--- src/rtl/stackq_pkg.sv ---
// -----------------------------------------------------------------------------
// stackq_pkg: shared types and helpers for the stackq_buf FIFO/LIFO buffer.
//   mode_t      : buffer ordering mode (MODE_FIFO = 0, MODE_LIFO = 1)
//   usedw_next  : next fill level from the write/read accept strobes
// -----------------------------------------------------------------------------
package stackq_pkg;

    typedef enum logic {
        MODE_FIFO = 1'b0,
        MODE_LIFO = 1'b1
    } mode_t;

    // Wide enough for any practical AWIDTH; callers cast down to AWIDTH+1.
    localparam int USEDW_W = 16;

    // +1 on write only, -1 on read only, unchanged on both or neither.
    function automatic logic [USEDW_W-1:0] usedw_next(
        input logic [USEDW_W-1:0] cur,
        input logic               wr_acc,
        input logic               rd_acc
    );
        logic [USEDW_W-1:0] nxt;
        case ({wr_acc, rd_acc})
            2'b10:   nxt = cur + 16'd1;
            2'b01:   nxt = cur - 16'd1;
            default: nxt = cur;
        endcase
        return nxt;
    endfunction

endpackage

--- src/rtl/stackq_ram.sv ---
// -----------------------------------------------------------------------------
// stackq_ram: simple dual-port memory, one write port and one registered read
// port. The array itself is not reset; only the read register is.
// Read and write on the same edge at the same address return the old word.
//   clk_i, arstn_i  : clock, async active-low reset (read register only)
//   we_i, waddr_i, wdata_i : write port
//   re_i, raddr_i   : read enable/address; q_o holds between reads
//   q_o             : registered read data
// -----------------------------------------------------------------------------
module stackq_ram #(
    parameter int DWIDTH = 8,
    parameter int AWIDTH = 3
) (
    input  logic              clk_i,
    input  logic              arstn_i,
    input  logic              we_i,
    input  logic [AWIDTH-1:0] waddr_i,
    input  logic [DWIDTH-1:0] wdata_i,
    input  logic              re_i,
    input  logic [AWIDTH-1:0] raddr_i,
    output logic [DWIDTH-1:0] q_o
);

    logic [DWIDTH-1:0] mem_q [0:(2**AWIDTH)-1];
    logic [DWIDTH-1:0] q_q;

    // Storage array write port (no reset on the array).
    always_ff @(posedge clk_i) begin
        if (we_i) begin
            mem_q[waddr_i] <= wdata_i;
        end
    end

    // Registered read port; samples the pre-write contents of the array.
    always_ff @(posedge clk_i or negedge arstn_i) begin
        if (!arstn_i) begin
            q_q <= {DWIDTH{1'b0}};
        end else if (re_i) begin
            q_q <= mem_q[raddr_i];
        end
    end

    assign q_o = q_q;

endmodule

--- src/rtl/stackq_buf.sv ---
// -----------------------------------------------------------------------------
// stackq_buf: registered-output buffer, run-time selectable FIFO or LIFO order.
//   clk_i, arstn_i        : clock (rising), async active-low reset
//   mode_i                : requested mode (0 FIFO, 1 LIFO), loaded when empty
//                           and no write is requested
//   wrreq_i, rdreq_i      : write/read requests; data_i write data
//   q_o                   : registered read data
//   mode_o                : active mode
//   empty_o, full_o, almost_empty_o, almost_full_o, usedw_o : status
//   ovf_o, udf_o          : sticky overflow/underflow flags, present only when
//                           the STACKQ_ERR_EN macro is defined
// -----------------------------------------------------------------------------
module stackq_buf
    import stackq_pkg::*;
#(
    parameter int DWIDTH     = 8,
    parameter int AWIDTH     = 3,
    parameter int AFULL_LVL  = 2**AWIDTH-1,
    parameter int AEMPTY_LVL = 1
) (
    input  logic              clk_i,
    input  logic              arstn_i,
    input  logic              mode_i,
    input  logic              wrreq_i,
    input  logic              rdreq_i,
    input  logic [DWIDTH-1:0] data_i,
    output logic [DWIDTH-1:0] q_o,
    output logic              mode_o,
    output logic              empty_o,
    output logic              full_o,
    output logic              almost_empty_o,
    output logic              almost_full_o,
    output logic [AWIDTH:0]   usedw_o
`ifdef STACKQ_ERR_EN
   ,output logic              ovf_o,
    output logic              udf_o
`endif
);

    localparam logic [AWIDTH:0] DEPTH_W  = {1'b1, {AWIDTH{1'b0}}};
    localparam logic [AWIDTH:0] AFULL_W  = (AWIDTH+1)'(AFULL_LVL);
    localparam logic [AWIDTH:0] AEMPTY_W = (AWIDTH+1)'(AEMPTY_LVL);

    mode_t             mode_q, mode_d;
    logic [AWIDTH-1:0] wrpntr_q, wrpntr_d;   // stack pointer in LIFO mode
    logic [AWIDTH-1:0] rdpntr_q, rdpntr_d;
    logic [AWIDTH:0]   usedw_q, usedw_d;
    logic              empty_q, full_q, aempty_q, afull_q;
    logic              wr_acc_s, rd_acc_s;
    logic [AWIDTH-1:0] waddr_s, raddr_s;

    assign rd_acc_s = rdreq_i && !empty_q;
    assign wr_acc_s = wrreq_i && (!full_q || rd_acc_s);
    assign usedw_d  = (AWIDTH+1)'(usedw_next(USEDW_W'(usedw_q), wr_acc_s, rd_acc_s));

    // Next-state for mode and pointers, plus RAM addressing per mode.
    always_comb begin
        mode_d   = mode_q;
        wrpntr_d = wrpntr_q;
        rdpntr_d = rdpntr_q;
        waddr_s  = wrpntr_q;
        raddr_s  = rdpntr_q;
        if (empty_q && !wrreq_i) begin
            // Idle and empty: take the requested mode and restart addressing.
            mode_d   = mode_t'(mode_i);
            wrpntr_d = {AWIDTH{1'b0}};
            rdpntr_d = {AWIDTH{1'b0}};
        end else if (mode_q == MODE_LIFO) begin
            // sp wraps to 0 at DEPTH in AWIDTH bits, so sp-1 still addresses
            // the top entry when full.
            case ({wr_acc_s, rd_acc_s})
                2'b11: begin
                    waddr_s = wrpntr_q - {{(AWIDTH-1){1'b0}}, 1'b1};
                    raddr_s = wrpntr_q - {{(AWIDTH-1){1'b0}}, 1'b1};
                end
                2'b10: begin
                    wrpntr_d = wrpntr_q + {{(AWIDTH-1){1'b0}}, 1'b1};
                end
                2'b01: begin
                    raddr_s  = wrpntr_q - {{(AWIDTH-1){1'b0}}, 1'b1};
                    wrpntr_d = wrpntr_q - {{(AWIDTH-1){1'b0}}, 1'b1};
                end
                default: begin
                    wrpntr_d = wrpntr_q;
                end
            endcase
        end else begin
            if (wr_acc_s) begin
                wrpntr_d = wrpntr_q + {{(AWIDTH-1){1'b0}}, 1'b1};
            end else begin
                wrpntr_d = wrpntr_q;
            end
            if (rd_acc_s) begin
                rdpntr_d = rdpntr_q + {{(AWIDTH-1){1'b0}}, 1'b1};
            end else begin
                rdpntr_d = rdpntr_q;
            end
        end
    end

    // Mode, pointer, fill level and status flag registers.
    always_ff @(posedge clk_i or negedge arstn_i) begin
        if (!arstn_i) begin
            mode_q   <= MODE_FIFO;
            wrpntr_q <= {AWIDTH{1'b0}};
            rdpntr_q <= {AWIDTH{1'b0}};
            usedw_q  <= {(AWIDTH+1){1'b0}};
            empty_q  <= 1'b1;
            full_q   <= 1'b0;
            aempty_q <= 1'b1;
            afull_q  <= 1'b0;
        end else begin
            mode_q   <= mode_d;
            wrpntr_q <= wrpntr_d;
            rdpntr_q <= rdpntr_d;
            usedw_q  <= usedw_d;
            empty_q  <= (usedw_d == {(AWIDTH+1){1'b0}});
            full_q   <= (usedw_d == DEPTH_W);
            aempty_q <= (usedw_d <= AEMPTY_W);
            afull_q  <= (usedw_d >= AFULL_W);
        end
    end

`ifdef STACKQ_ERR_EN
    logic ovf_q, udf_q;

    // Sticky error flags; cleared only by reset.
    always_ff @(posedge clk_i or negedge arstn_i) begin
        if (!arstn_i) begin
            ovf_q <= 1'b0;
            udf_q <= 1'b0;
        end else begin
            if (wrreq_i && full_q && !rd_acc_s) begin
                ovf_q <= 1'b1;
            end
            if (rdreq_i && empty_q) begin
                udf_q <= 1'b1;
            end
        end
    end

    assign ovf_o = ovf_q;
    assign udf_o = udf_q;
`endif

    stackq_ram #(
        .DWIDTH (DWIDTH),
        .AWIDTH (AWIDTH)
    ) u_ram (
        .clk_i   (clk_i),
        .arstn_i (arstn_i),
        .we_i    (wr_acc_s),
        .waddr_i (waddr_s),
        .wdata_i (data_i),
        .re_i    (rd_acc_s),
        .raddr_i (raddr_s),
        .q_o     (q_o)
    );

    assign mode_o         = mode_q;
    assign usedw_o        = usedw_q;
    assign empty_o        = empty_q;
    assign full_o         = full_q;
    assign almost_empty_o = aempty_q;
    assign almost_full_o  = afull_q;

endmodule
--- config.mk ---
export PLATFORM = ihp-sg13g2
export DESIGN_NAME = stackq_buf
export DESIGN_NICKNAME = d
export VERILOG_FILES = /design/src/rtl/stackq_pkg.sv /design/src/rtl/stackq_ram.sv /design/src/rtl/stackq_buf.sv
export SDC_FILE = /design/constraint.sdc
export NUM_CORES = 1
export LEC_CHECK = 0
export BUFFER_PORTS_ARGS = -buffer_cell sg13g2_buf_2
export CAP_MARGIN = 20
export CORE_AREA = 25 25 139 142
export CTS_BUF_LIST = sg13g2_buf_4
export DETAILED_ROUTE_END_ITERATION = 8
export DIE_AREA = 0 0 164 167
export MAX_ROUTING_LAYER = Metal4
export PLACE_DENSITY_LB_ADDON = 0.12
export SLEW_MARGIN = 10
export SYNTH_ARGS = -nofsm -noshare
export SYNTH_HDL_FRONTEND = slang
export SYNTH_HIERARCHICAL = 1
export SYNTH_SLANG_ARGS = --single-unit
--- constraint.sdc ---
create_clock -name clk_i -period 2.55 [get_ports clk_i]
set_clock_uncertainty 0.05 [all_clocks]
set_input_delay 0.51 -clock clk_i [delete_from_list [all_inputs] [get_ports clk_i]]
set_output_delay 0.51 -clock clk_i [all_outputs]
set_load 0.05 [all_outputs]
==> run_results.csv, run 1 <==
group,metric,value,unit
status,outcome,"finished with violations",
status,violations,"max-fanout violations",
cts,root_buffer,"buf_4",
yosys,ys_warn_count,4,
die,die_area,27400,sq um
die,coreArea,12800,sq um
finish,diodes,0,
power,comb_power_share,36.1,%
sta,slew_headroom,84.8,%
worst_setup_path,setup.worst_path.end_class,"flop",
finish,drive_above_1_share,13.1,%
routing,routed-wl-metal3,5260,microns
power,total_power,5.62,mW
global_routing,grt_use_total,8.54,%
global_routing,overflow,0,
die,rows,30,
sta,fmax,0.514,GHz
power,ir_drop,0.00935,V
routing,detail-route-antenna-nets,0,
cts,cts.path.max_buffers,2,
global_routing,grt_pass1_wl,18700,microns
sta,fin_crit,1.95,ns
finish,layout_commonest_cell,"mux2_1",
sta,worst_pin_slew,0.382,ns
routing,routed.top_layer,"Metal4",
cts,cts_buffers,17,
die,taps,0,
routing,wl,11900,microns
die,floorplan.initialDensity,61.1,%
routing,drc,0,
yosys,ys_ff_latch,87,
global_routing,grt_max_degree,17,
finish,area_delta_synth_final,10.6,%
worst_setup_path,crit_arrival,2.07,ns
die,ios,30,
routing,vias_per_cell,5.92,
sta,rsz0062_at_grt,"no",
routing,wl_per_cell,26.9,microns
power,p_int,4.16,mW
hold_path,min_to,"u_ram/q_o[1]$_DFFE_PN0P_",
cts,worstSkewPairLatency,0.29,ns
global_routing,antenna_found_initial,0,
power,p_leak,314,nW
cts,cts-resized-gates,0,
sta,slew_violations,0,
yosys,ys_types,34,
power,power_switching,1.46,mW
yosys,synth.cell_area,7840,sq um
worst_setup_path,critPathMaxFanout,8,
cts,htreeDepth,4,
worst_setup_path,rrSetupSlack,0.64,ns
worst_setup_path,path_cells,"buf_2 -> nand2_1 -> inv_1 -> nand2_1 -> o21ai_1 -> buf_4 -> buf_1 -> mux2_1 -> mux4_1 -> mux2_1",
worst_setup_path,critPathSlowestCell,"buf_1",
sta,timing.hold.ws,0.270,ns
worst_setup_path,critPathKind,"primary input to flop",
worst_setup_path,start_kind,"primary input",
cts,hold_buffers,0,
hold_path,hp-start,"u_ram/q_o[1]$_DFFE_PN0P_",
finish,layout.nets,449,
yosys,postSynthAreaPerCell,24.3,sq um
finish,layout_common_cells,"mux2_1 (103), dfrbpq_1 (87), tiehi (64), buf_2 (30)",
worst_setup_path,critPathRequiredTime,2.67,ns
sta,setup-violations-final,0,
finish,final_area,8670,sq um
power,pwr-share-seq,54.0,%
sta,drv_fanout,1,
cts,clock-sinks,87,
job,drv_cap,0,
yosys,yosysSeqAreaShare,54.3,%
worst_setup_path,r2r-start,"empty_o$_DFF_PN1_",
cts,post-cts-setup-buffer-count,0,
place,place_area,8380,sq um
die,die_h,167,microns
sta,hold_viol_final,0,
cts,cts_tree,"built",
sta,period_share,76.3,%
yosys,synthCells,323,
routing,wl_metal4,97,microns
global_routing,first_global_vias,2778,
worst_setup_path,reg2reg_to,"u_ram/q_o[2]$_DFFE_PN0P_",
routing,dr_total_vias,2622,
routing,first_iter_violations,134,
cts,path_clk_slew,0.04,ns
place,dp_hpwl,8540,microns
sta,fin_tns_setup,0,ns
worst_setup_path,slowest_delay,0.22,ns
die,die_x,164,microns
power,pwr-share-clk,10.0,%
routing,firstDrtPassIters,5,
finish,utilization,67.5,%
yosys,ys.flop_type,"dfrbpq_1",
place,io_buffers,29,
power,powerDensity,648,nW/um^2
hold_path,holdPathStages,1,
worst_setup_path,reg2regPathDepth,9,
routing,wl_metal2,6550,microns
power,p_sw_share,26.0,%
hold_path,hold_class,"flop to flop",
place,place.gp.congestion,0.626,
through the flow:
step / cells / setup slack (ns)
floorplan: 386 / 0.672
global placement: 417 / 0.383
detailed placement: 417 / 0.317
CTS: 443 / 0.634
global route: 443 / 0.455
finish: 443 / 0.605
synthesized netlist by cell type (3+ instances only):
master,n,area [sq um]
buf_8,3,70.8
dfrbpq_1,87,4260
nor3_1,3,27.2
nand2_1,11,79.8
nand3_1,5,45.4
mux2_1,103,1870
mux4_1,8,305
xnor2_1,8,116
a21o_1,5,63.5
buf_16,4,181
a21oi_1,6,54.4
or2_1,3,27.2
buf_1,3,21.8
inv_1,9,49.0
nor2_2,5,54.4
a22oi_1,4,43.4
nor2_1,14,102
buf_2,4,36.3
o21ai_1,11,99.8
nand2b_1,8,72.6
xor2_1,3,43.5
how the worst max path moves through the flow:
stage,start,slack (ns),endpoint
global placement,rdreq_i,0.38,u_ram/mem_q[0][5]$_DFFE_PP_
global route,empty_o$_DFF_PN1_,0.46,u_ram/mem_q[0][1]$_DFFE_PP_
finish,rdreq_i,0.60,u_ram/q_o[2]$_DFFE_PN0P_
detailed placement,rdreq_i,0.32,u_ram/q_o[7]$_DFFE_PN0P_
floorplan,rdreq_i,0.67,u_ram/q_o[0]$_DFFE_PN0P_
CTS,rdreq_i,0.63,u_ram/q_o[5]$_DFFE_PN0P_
state kept, by name, indices dropped and copies added, names as in the netlist:
signal / cells
u_ram/mem_q: 64
u_ram/q_o: 8
usedw_o: 4
rdpntr_q: 3
wrpntr_q: 3
almost_empty_o: 1
almost_full_o: 1
empty_o: 1
full_o: 1
mode_o: 1
cell type report:
type | count | area [sq um]
Inverter | 9 | 49.0
Sequential cell | 87 | 4260
Clock buffer | 17 | 247
Timing Repair Buffer | 45 | 388
Clock inverter | 9 | 49.0
Tie cell | 64 | 464
Multi-Input combinational cell | 212 | 3220
Fill cell | 584 | 4170
kinds of logic after synthesis:
logic type,synth area share (%)
other,0.0925
buffers and inverters,4.58
and+or+nand+nor,7.22
AOI/OAI and AO/OA,3.51
muxes,28.2
xor gates and xnor gates,2.04
DFF,54.3
power groups by stage:
stage / combinational [mW] / sequential, mW / clock, mW
after global placement: 1.98 / 3.05 / 0
after CTS: 2.04 / 3.04 / 0.574
after floorplan: 1.69 / 3.14 / 0
final: 2.03 / 3.03 / 0.559
after detailed placement: 2.03 / 3.06 / 0
after global routing: 2.18 / 3.09 / 0.632
per-layer routing:
| layer | GRT usage [%] | vias up |
|---|---|---|
| Metal5 | - | - |
| Metal2 | 15.4 | 1183 |
| Metal4 | 0 | 0 |
| Metal3 | 9.85 | 32 |
| Metal1 | - | 1407 |
worst max-delay path, delay by kind of cell:
kind	cells	cell delay (ns)
buffers and inverters	4	0.61
AOI/OAI and AO/OA	1	0.15
and+or+nand+nor	2	0.28
muxes	3	0.52
Note: power is estimated with default switching activity, not from simulation.
==> run 2, diff against run 1 <==
--- a/config.mk
+++ b/config.mk
@@ -7,10 +7,10 @@
 export LEC_CHECK = 0
 export BUFFER_PORTS_ARGS = -buffer_cell sg13g2_buf_2
 export CAP_MARGIN = 20
-export CORE_AREA = 25 25 139 142
+export CORE_AREA = 25 25 146 149
 export CTS_BUF_LIST = sg13g2_buf_4
 export DETAILED_ROUTE_END_ITERATION = 8
-export DIE_AREA = 0 0 164 167
+export DIE_AREA = 0 0 171 174
 export MAX_ROUTING_LAYER = Metal4
 export PLACE_DENSITY_LB_ADDON = 0.12
 export SLEW_MARGIN = 10
==> constraint.sdc (replaced) <==
create_clock -name clk_i -period 1.7 [get_ports clk_i]
set_clock_uncertainty 0.05 [all_clocks]
set_input_delay 0.34 -clock clk_i [delete_from_list [all_inputs] [get_ports clk_i]]
set_output_delay 0.34 -clock clk_i [all_outputs]
set_load 0.05 [all_outputs]
==> run 2 against run 1 <==
Effect of this change: largest power group unchanged; the flow still finishes with violations (max-fanout violations); clock power rose by 48%; register-to-register slack got worse by 0.53 ns; core utilization decreased by 5.7 points; highest routed layer unchanged; hold slack got worse by 0.094 ns.
==> run_results.csv, run 2 (synthesized netlist as in run 1, its figures left out) <==
group,metric,value,unit
worst_setup_path,critPathMaxFanout,8,
global_routing,grt_max_degree,17,
sta,slew_violations,0,
die,floorplan.initialDensity,53.8,%
status,outcome,"finished with violations",
cts,cts_tree,"built",
finish,layout_commonest_cell,"mux2_1",
routing,dr_total_vias,2635,
worst_setup_path,crit_arrival,1.71,ns
finish,top_register,"u_ram/mem_q",
hold_path,hold_class,"primary input to flop",
finish,drive_above_1_share,16.8,%
sta,hold_viol_final,0,
worst_setup_path,path_cells,"or2_2 -> xnor2_1 -> o21ai_1 -> buf_8 -> buf_2 -> mux2_1 -> mux4_1 -> mux2_1",
routing,vias_per_cell,5.74,
worst_setup_path,critical_path.top_delay_family,"multiplexers",
sta,period_share,93.3,%
power,ir_drop,0.00977,V
die,die_x,171,microns
sta,timing.hold.ws,0.176,ns
global_routing,busiest_layer,"Metal2",
place,place.gp.congestion,0.622,
die,taps,0,
worst_setup_path,slowest_delay,0.24,ns
die,coreArea,14600,sq um
finish,diodes,0,
hold_path,hp-start,"mode_i",
sta,setup-violations-final,0,
routing,wl_metal2,6920,microns
routing,drc,0,
die,ios,30,
routing,firstDrtPassIters,4,
cts,hold_buffers,0,
global_routing,first_global_vias,2895,
place,io_buffers,29,
global_routing,grt.metal4_usage,0,%
sta,worst_pin_slew,0.285,ns
global_routing,grt_pass1_wl,19600,microns
die,die_h,174,microns
status,violations,"max-fanout violations",
routing,detail-route-antenna-nets,0,
global_routing,antenna_found_initial,0,
routing,wl,12200,microns
worst_setup_path,setup.worst_path.end_class,"flop",
worst_setup_path,startpoint,"wrpntr_q[0]$_DFFE_PN0P_",
job,drv_cap,0,
worst_setup_path,critPathRequiredTime,1.82,ns
finish,largest_reg_flops,64,
die,rows,32,
worst_setup_path,cp.buffers_inverters,2,
cts,cts_buffers,17,
global_routing,overflow,0,
worst_setup_path,start_kind,"flop",
power,powerDensity,960,nW/um^2
worst_setup_path,critPathKind,"flop to flop",
finish,fillers,722,
worst_setup_path,path_common_cell,"mux2_1",
global_routing,grt_use_metal3,9.11,%
cts,path_clk_slew,0.05,ns
sta,fin_crit,1.59,ns
finish,layout_common_cells,"mux2_1 (103), dfrbpq_1 (87), tiehi (64), buf_2 (34)",
place,place_area,8700,sq um
sta,fmax,0.631,GHz
worst_setup_path,critPathSlowestCell,"dfrbpq_1",
power,total_power,8.66,mW
global_routing,grt_use_total,8.06,%
die,die_area,29800,sq um
place,dp_hpwl,8920,microns
routing,first_iter_violations,100,
finish,layout.nets,465,
finish,final_area,9020,sq um
cts,root_buffer,"buf_4",
finish,area_delta_synth_final,14.9,%
sta,rsz0062_at_grt,"no",
cts,cts.path.max_buffers,2,
sta,drv_fanout,1,
cts,worstSkewPairLatency,0.29,ns
sta,slew_headroom,88.6,%
routing,routed-wl-metal3,5240,microns
global_routing,metal2_usage,14.8,%
cts,clock-sinks,87,
routing,wl_metal4,86,microns
routing,wl_per_cell,26.7,microns
worst_setup_path,r2r-start,"wrpntr_q[0]$_DFFE_PN0P_",
cts,htreeDepth,4,
power,p_leak,402,nW
==> run 2: worst paths after layout <==
kind                                            endpoint  slack (ns)  cells after the start
worst max-delay path            u_ram/q_o[3]$_DFFE_PN0P_        0.11                      8
worst min-delay path                  mode_o$_DFFE_PN0P_        0.18                      3
worst max register to register  u_ram/q_o[3]$_DFFE_PN0P_        0.11                      8
worst min register to register  u_ram/q_o[6]$_DFFE_PN0P_        0.27                      1
max in group asynchronous       u_ram/q_o[1]$_DFFE_PN0P_        1.05                      2
min in group asynchronous       almost_empty_o$_DFF_PN1_        0.20                      1
==> run 2: repair_timing <==
item | in CTS | in global routing
gates resized for setup | 0 | 1
endpoints found under the setup margin | 0 | 6
setup buffers | 0 | 1
==> run 2: layer usage <==
| metal | vias up | share of wire, % |
|---|---|---|
| Metal1 | 1433 | - |
| Metal2 | 1180 | 56 |
| Metal3 | 22 | 43 |
| Metal4 | 0 | 0.70 |
| Metal5 | - | 0 |
==> run 2: layout make-up <==
class | instances | area, sq um | area share (%)
flip-flops and latches | 87 | 4260 | 47.3
multi-input cells | 212 | 3220 | 35.7
repair buffers | 61 | 724 | 8.03
tie cells | 64 | 464 | 5.15
clock buffers | 17 | 247 | 2.74
clock inverters | 9 | 49.0 | 0.543
inverters | 9 | 49.0 | 0.543
==> run 2: per-stage QoR <==
stage / worst slack, ns / utilization (%) / TNS, ns / instances
floorplan: 0.0428 / - / 0 / 386
global placement: 0.0230 / 59.7 / 0 / 432
detailed placement: -0.00513 / 59.7 / -0.00513 / 432
CTS: 0.0950 / 61.8 / 0 / 458
global route: 0.00474 / 61.9 / 0 / 459
finish: 0.114 / 61.9 / 0 / 459
==> run 2: worst register-to-register path, delay by kind of cell, from the launching register on <==
kind                      cells  stage delay [ns]
AOI/OAI and AO/OA             1             0.16
xor gates and xnor gates      1             0.11
buffers and inverters         2             0.26
muxes                         3             0.47
DFF                           1             0.24
and+or+nand+nor               1             0.19
==> run 2: where the power goes <==
group          switching, mW  internal [mW]  total, mW
clock                  0.449          0.381      0.830
sequential             0.387           4.15       4.54
combinational           1.36           1.92       3.29
total                   2.20           6.46       8.66
==> run 3, diff against run 2 <==
--- a/config.mk
+++ b/config.mk
@@ -13,7 +13,6 @@
 export DIE_AREA = 0 0 171 174
 export MAX_ROUTING_LAYER = Metal4
 export PLACE_DENSITY_LB_ADDON = 0.12
-export SLEW_MARGIN = 10
 export SYNTH_ARGS = -nofsm -noshare
 export SYNTH_HDL_FRONTEND = slang
 export SYNTH_HIERARCHICAL = 1
==> constraint.sdc (replaced) <==
create_clock -name clk_i -period 1.7 [get_ports clk_i]
set_clock_uncertainty 0.05 [all_clocks]
set_input_delay 0.34 -clock clk_i [delete_from_list [all_inputs] [get_ports clk_i]]
set_output_delay 0.34 -clock clk_i [all_outputs]
set_load 0.01 [all_outputs]
==> run 3 against run 2 <==
Effect of this change: the flow still finishes with violations (max-fanout violations); worst setup slack improved by 0.014 ns; critical path depth did not move; register-to-register slack barely moved; via count rose by 0.27%; sequential power barely moved; clock power rose by 2%; cell count fell by 0.22%; sequential cell count did not move; total power fell by 3.9%; count of clock-buffer cells in the layout did not move; final area fell by 0.62%; routed wire length fell by 2.2%; critical path type unchanged; largest power group unchanged.
==> run_results.csv, run 3 (synthesized netlist as in run 1, its figures left out) <==
group,metric,value,unit
place,io_buffers,29,
finish,layout_common_cells,"mux2_1 (103), dfrbpq_1 (86), tiehi (64), buf_2 (33), buf_4 (21)",
sta,fmax,0.636,GHz
power,pwr-share-clk,10.1,%
place,dp.cells,431,
place,place.gp.congestion,0.617,
worst_setup_path,critPathKind,"flop to flop",
worst_setup_path,critPathSlowestCell,"dfrbpq_1",
routing,vias_per_cell,5.77,
global_routing,grt_use_total,7.92,%
die,ios,30,
power,powerDensity,929,nW/um^2
cts,root_buffer,"buf_4",
worst_setup_path,rrSetupSlack,0.13,ns
global_routing,grt_max_degree,17,
die,coreArea,14600,sq um
finish,area_delta_synth_final,14.2,%
global_routing,overflow,0,
sta,slew_violations,0,
job,drv_cap,0,
finish,drive_above_1_share,16.2,%
worst_setup_path,path_cells,"or2_1 -> xnor2_1 -> o21ai_1 -> buf_8 -> buf_8 -> mux2_1 -> mux4_1 -> mux2_1",
worst_setup_path,setup.worst_path.end_class,"flop",
finish,utilization,61.5,%
finish,layout.nets,464,
routing,firstDrtPassIters,4,
routing,dr_total_vias,2642,
die,die_h,174,microns
worst_setup_path,critPathMaxFanout,8,
die,taps,0,
sta,rsz0062_at_grt,"no",
worst_setup_path,reg2reg_to,"u_ram/q_o[5]$_DFFE_PN0P_",
status,violations,"max-fanout violations",
finish,fin_cells,458,
global_routing,grt_pass1_wl,19200,microns
routing,wl_per_cell,26.1,microns
cts,path_clk_slew,0.05,ns
finish,diodes,0,
power,comb_power_share,35.3,%
power,ir_drop,0.0110,V
cts,htreeDepth,4,
die,die_x,171,microns
cts,hold_buffers,0,
sta,hold_viol_final,0,
hold_path,hp-start,"mode_i",
worst_setup_path,r2r-start,"wrpntr_q[1]$_DFFE_PN0P_",
sta,fin_tns_setup,0,ns
routing,first_iter_violations,101,
global_routing,antenna_found_initial,0,
worst_setup_path,crit_arrival,1.70,ns
hold_path,min_to,"mode_o$_DFFE_PN0P_",
status,outcome,"finished with violations",
global_routing,first_global_vias,2868,
power,p_sw_share,23.1,%
hold_path,holdPathStages,3,
sta,period_share,92.4,%
cts,worstSkewPairLatency,0.29,ns
cts,cts_buffers,17,
sta,fin_crit,1.57,ns
die,rows,32,
sta,worst_pin_slew,0.295,ns
cts,cts_tree,"built",
cts,cts.path.max_buffers,2,
finish,largest_reg_flops,64,
finish,top_register,"u_ram/mem_q",
sta,drv_fanout,1,
finish,layout_commonest_cell,"mux2_1",
worst_setup_path,slowest_delay,0.23,ns
hold_path,hold_class,"primary input to flop",
power,p_int,6.40,mW
die,floorplan.initialDensity,53.8,%
worst_setup_path,start_kind,"flop",
power,p_leak,406,nW
cts,clock-sinks,87,
sta,setup-violations-final,0,
routing,wl,12000,microns
sta,slew_headroom,88.2,%
power,pwr-share-seq,54.6,%
worst_setup_path,reg2regPathDepth,8,
place,dp_hpwl,8740,microns
die,die_area,29800,sq um
routing,detail-route-antenna-nets,0,
sta,timing.hold.ws,0.158,ns
power,power_switching,1.92,mW
worst_setup_path,critPathRequiredTime,1.82,ns
routing,drc,0,
-- run 3: layout make-up --
cell class / count / area (sq um)
multi-input combinational: 212 / 3220
inverter: 9 / 49.0
timing repair buffer: 60 / 671
tie: 64 / 464
sequential: 87 / 4260
clock buffer: 17 / 247
clock inverter: 9 / 49.0
fill: 720 / 5610
-- run 3: repair_timing --
action                                  CTS  global route
setup buffers                             0             1
gates resized for setup                   0             2
endpoints found under the setup margin    0            36
-- run 3: routing by layer --
layer	track usage (%)	wire length, microns	vias up
Metal1	-	-	1432
Metal5	-	0	-
Metal3	9.66	5530	13
Metal4	0	36	0
Metal2	13.6	6400	1197
-- run 3: critical path, delay by kind of cell, from the launching register on --
kind | cells | cell delay, ns
flip-flops | 1 | 0.23
AO/OA/AOI/OAI | 1 | 0.17
XOR/XNOR | 1 | 0.12
multiplexers | 3 | 0.47
buffers and inverters | 2 | 0.23
AND/OR/NAND/NOR | 1 | 0.18
-- run 3: through the flow --
step	total power [mW]	cell area, sq um	worst slack (ns)
global placement	7.47	8640	-0.00639
global route	8.78	8960	0.00236
floorplan	6.99	8300	0.00472
finish	8.32	8960	0.129
CTS	8.38	8930	0.103
detailed placement	7.53	8640	-0.0238
-- run 3: worst max path at each step --
| stage | from | endpoint | depth (start not counted) |
|---|---|---|---|
| finish | wrpntr_q[1]$_DFFE_PN0P_ | u_ram/q_o[5]$_DFFE_PN0P_ | 8 |
| global route | wrpntr_q[0]$_DFFE_PN0P_ | u_ram/q_o[6]$_DFFE_PN0P_ | 8 |
| CTS | wrpntr_q[0]$_DFFE_PN0P_ | u_ram/q_o[6]$_DFFE_PN0P_ | 8 |
| detailed placement | rdreq_i | u_ram/q_o[6]$_DFFE_PN0P_ | 10 |
| global placement | rdreq_i | u_ram/q_o[6]$_DFFE_PN0P_ | 10 |
| floorplan | rdreq_i | u_ram/q_o[0]$_DFFE_PN0P_ | 9 |
-- run 3: power groups by stage --
stage	Sequential, mW	Clock [mW]	Combinational, mW
3_5_place_dp	4.58	0	2.94
3_3_place_gp	4.58	0	2.89
4_1_cts	4.55	0.872	2.95
5_1_grt	4.63	0.950	3.20
6_report	4.54	0.843	2.94
2_1_floorplan	4.48	0	2.51
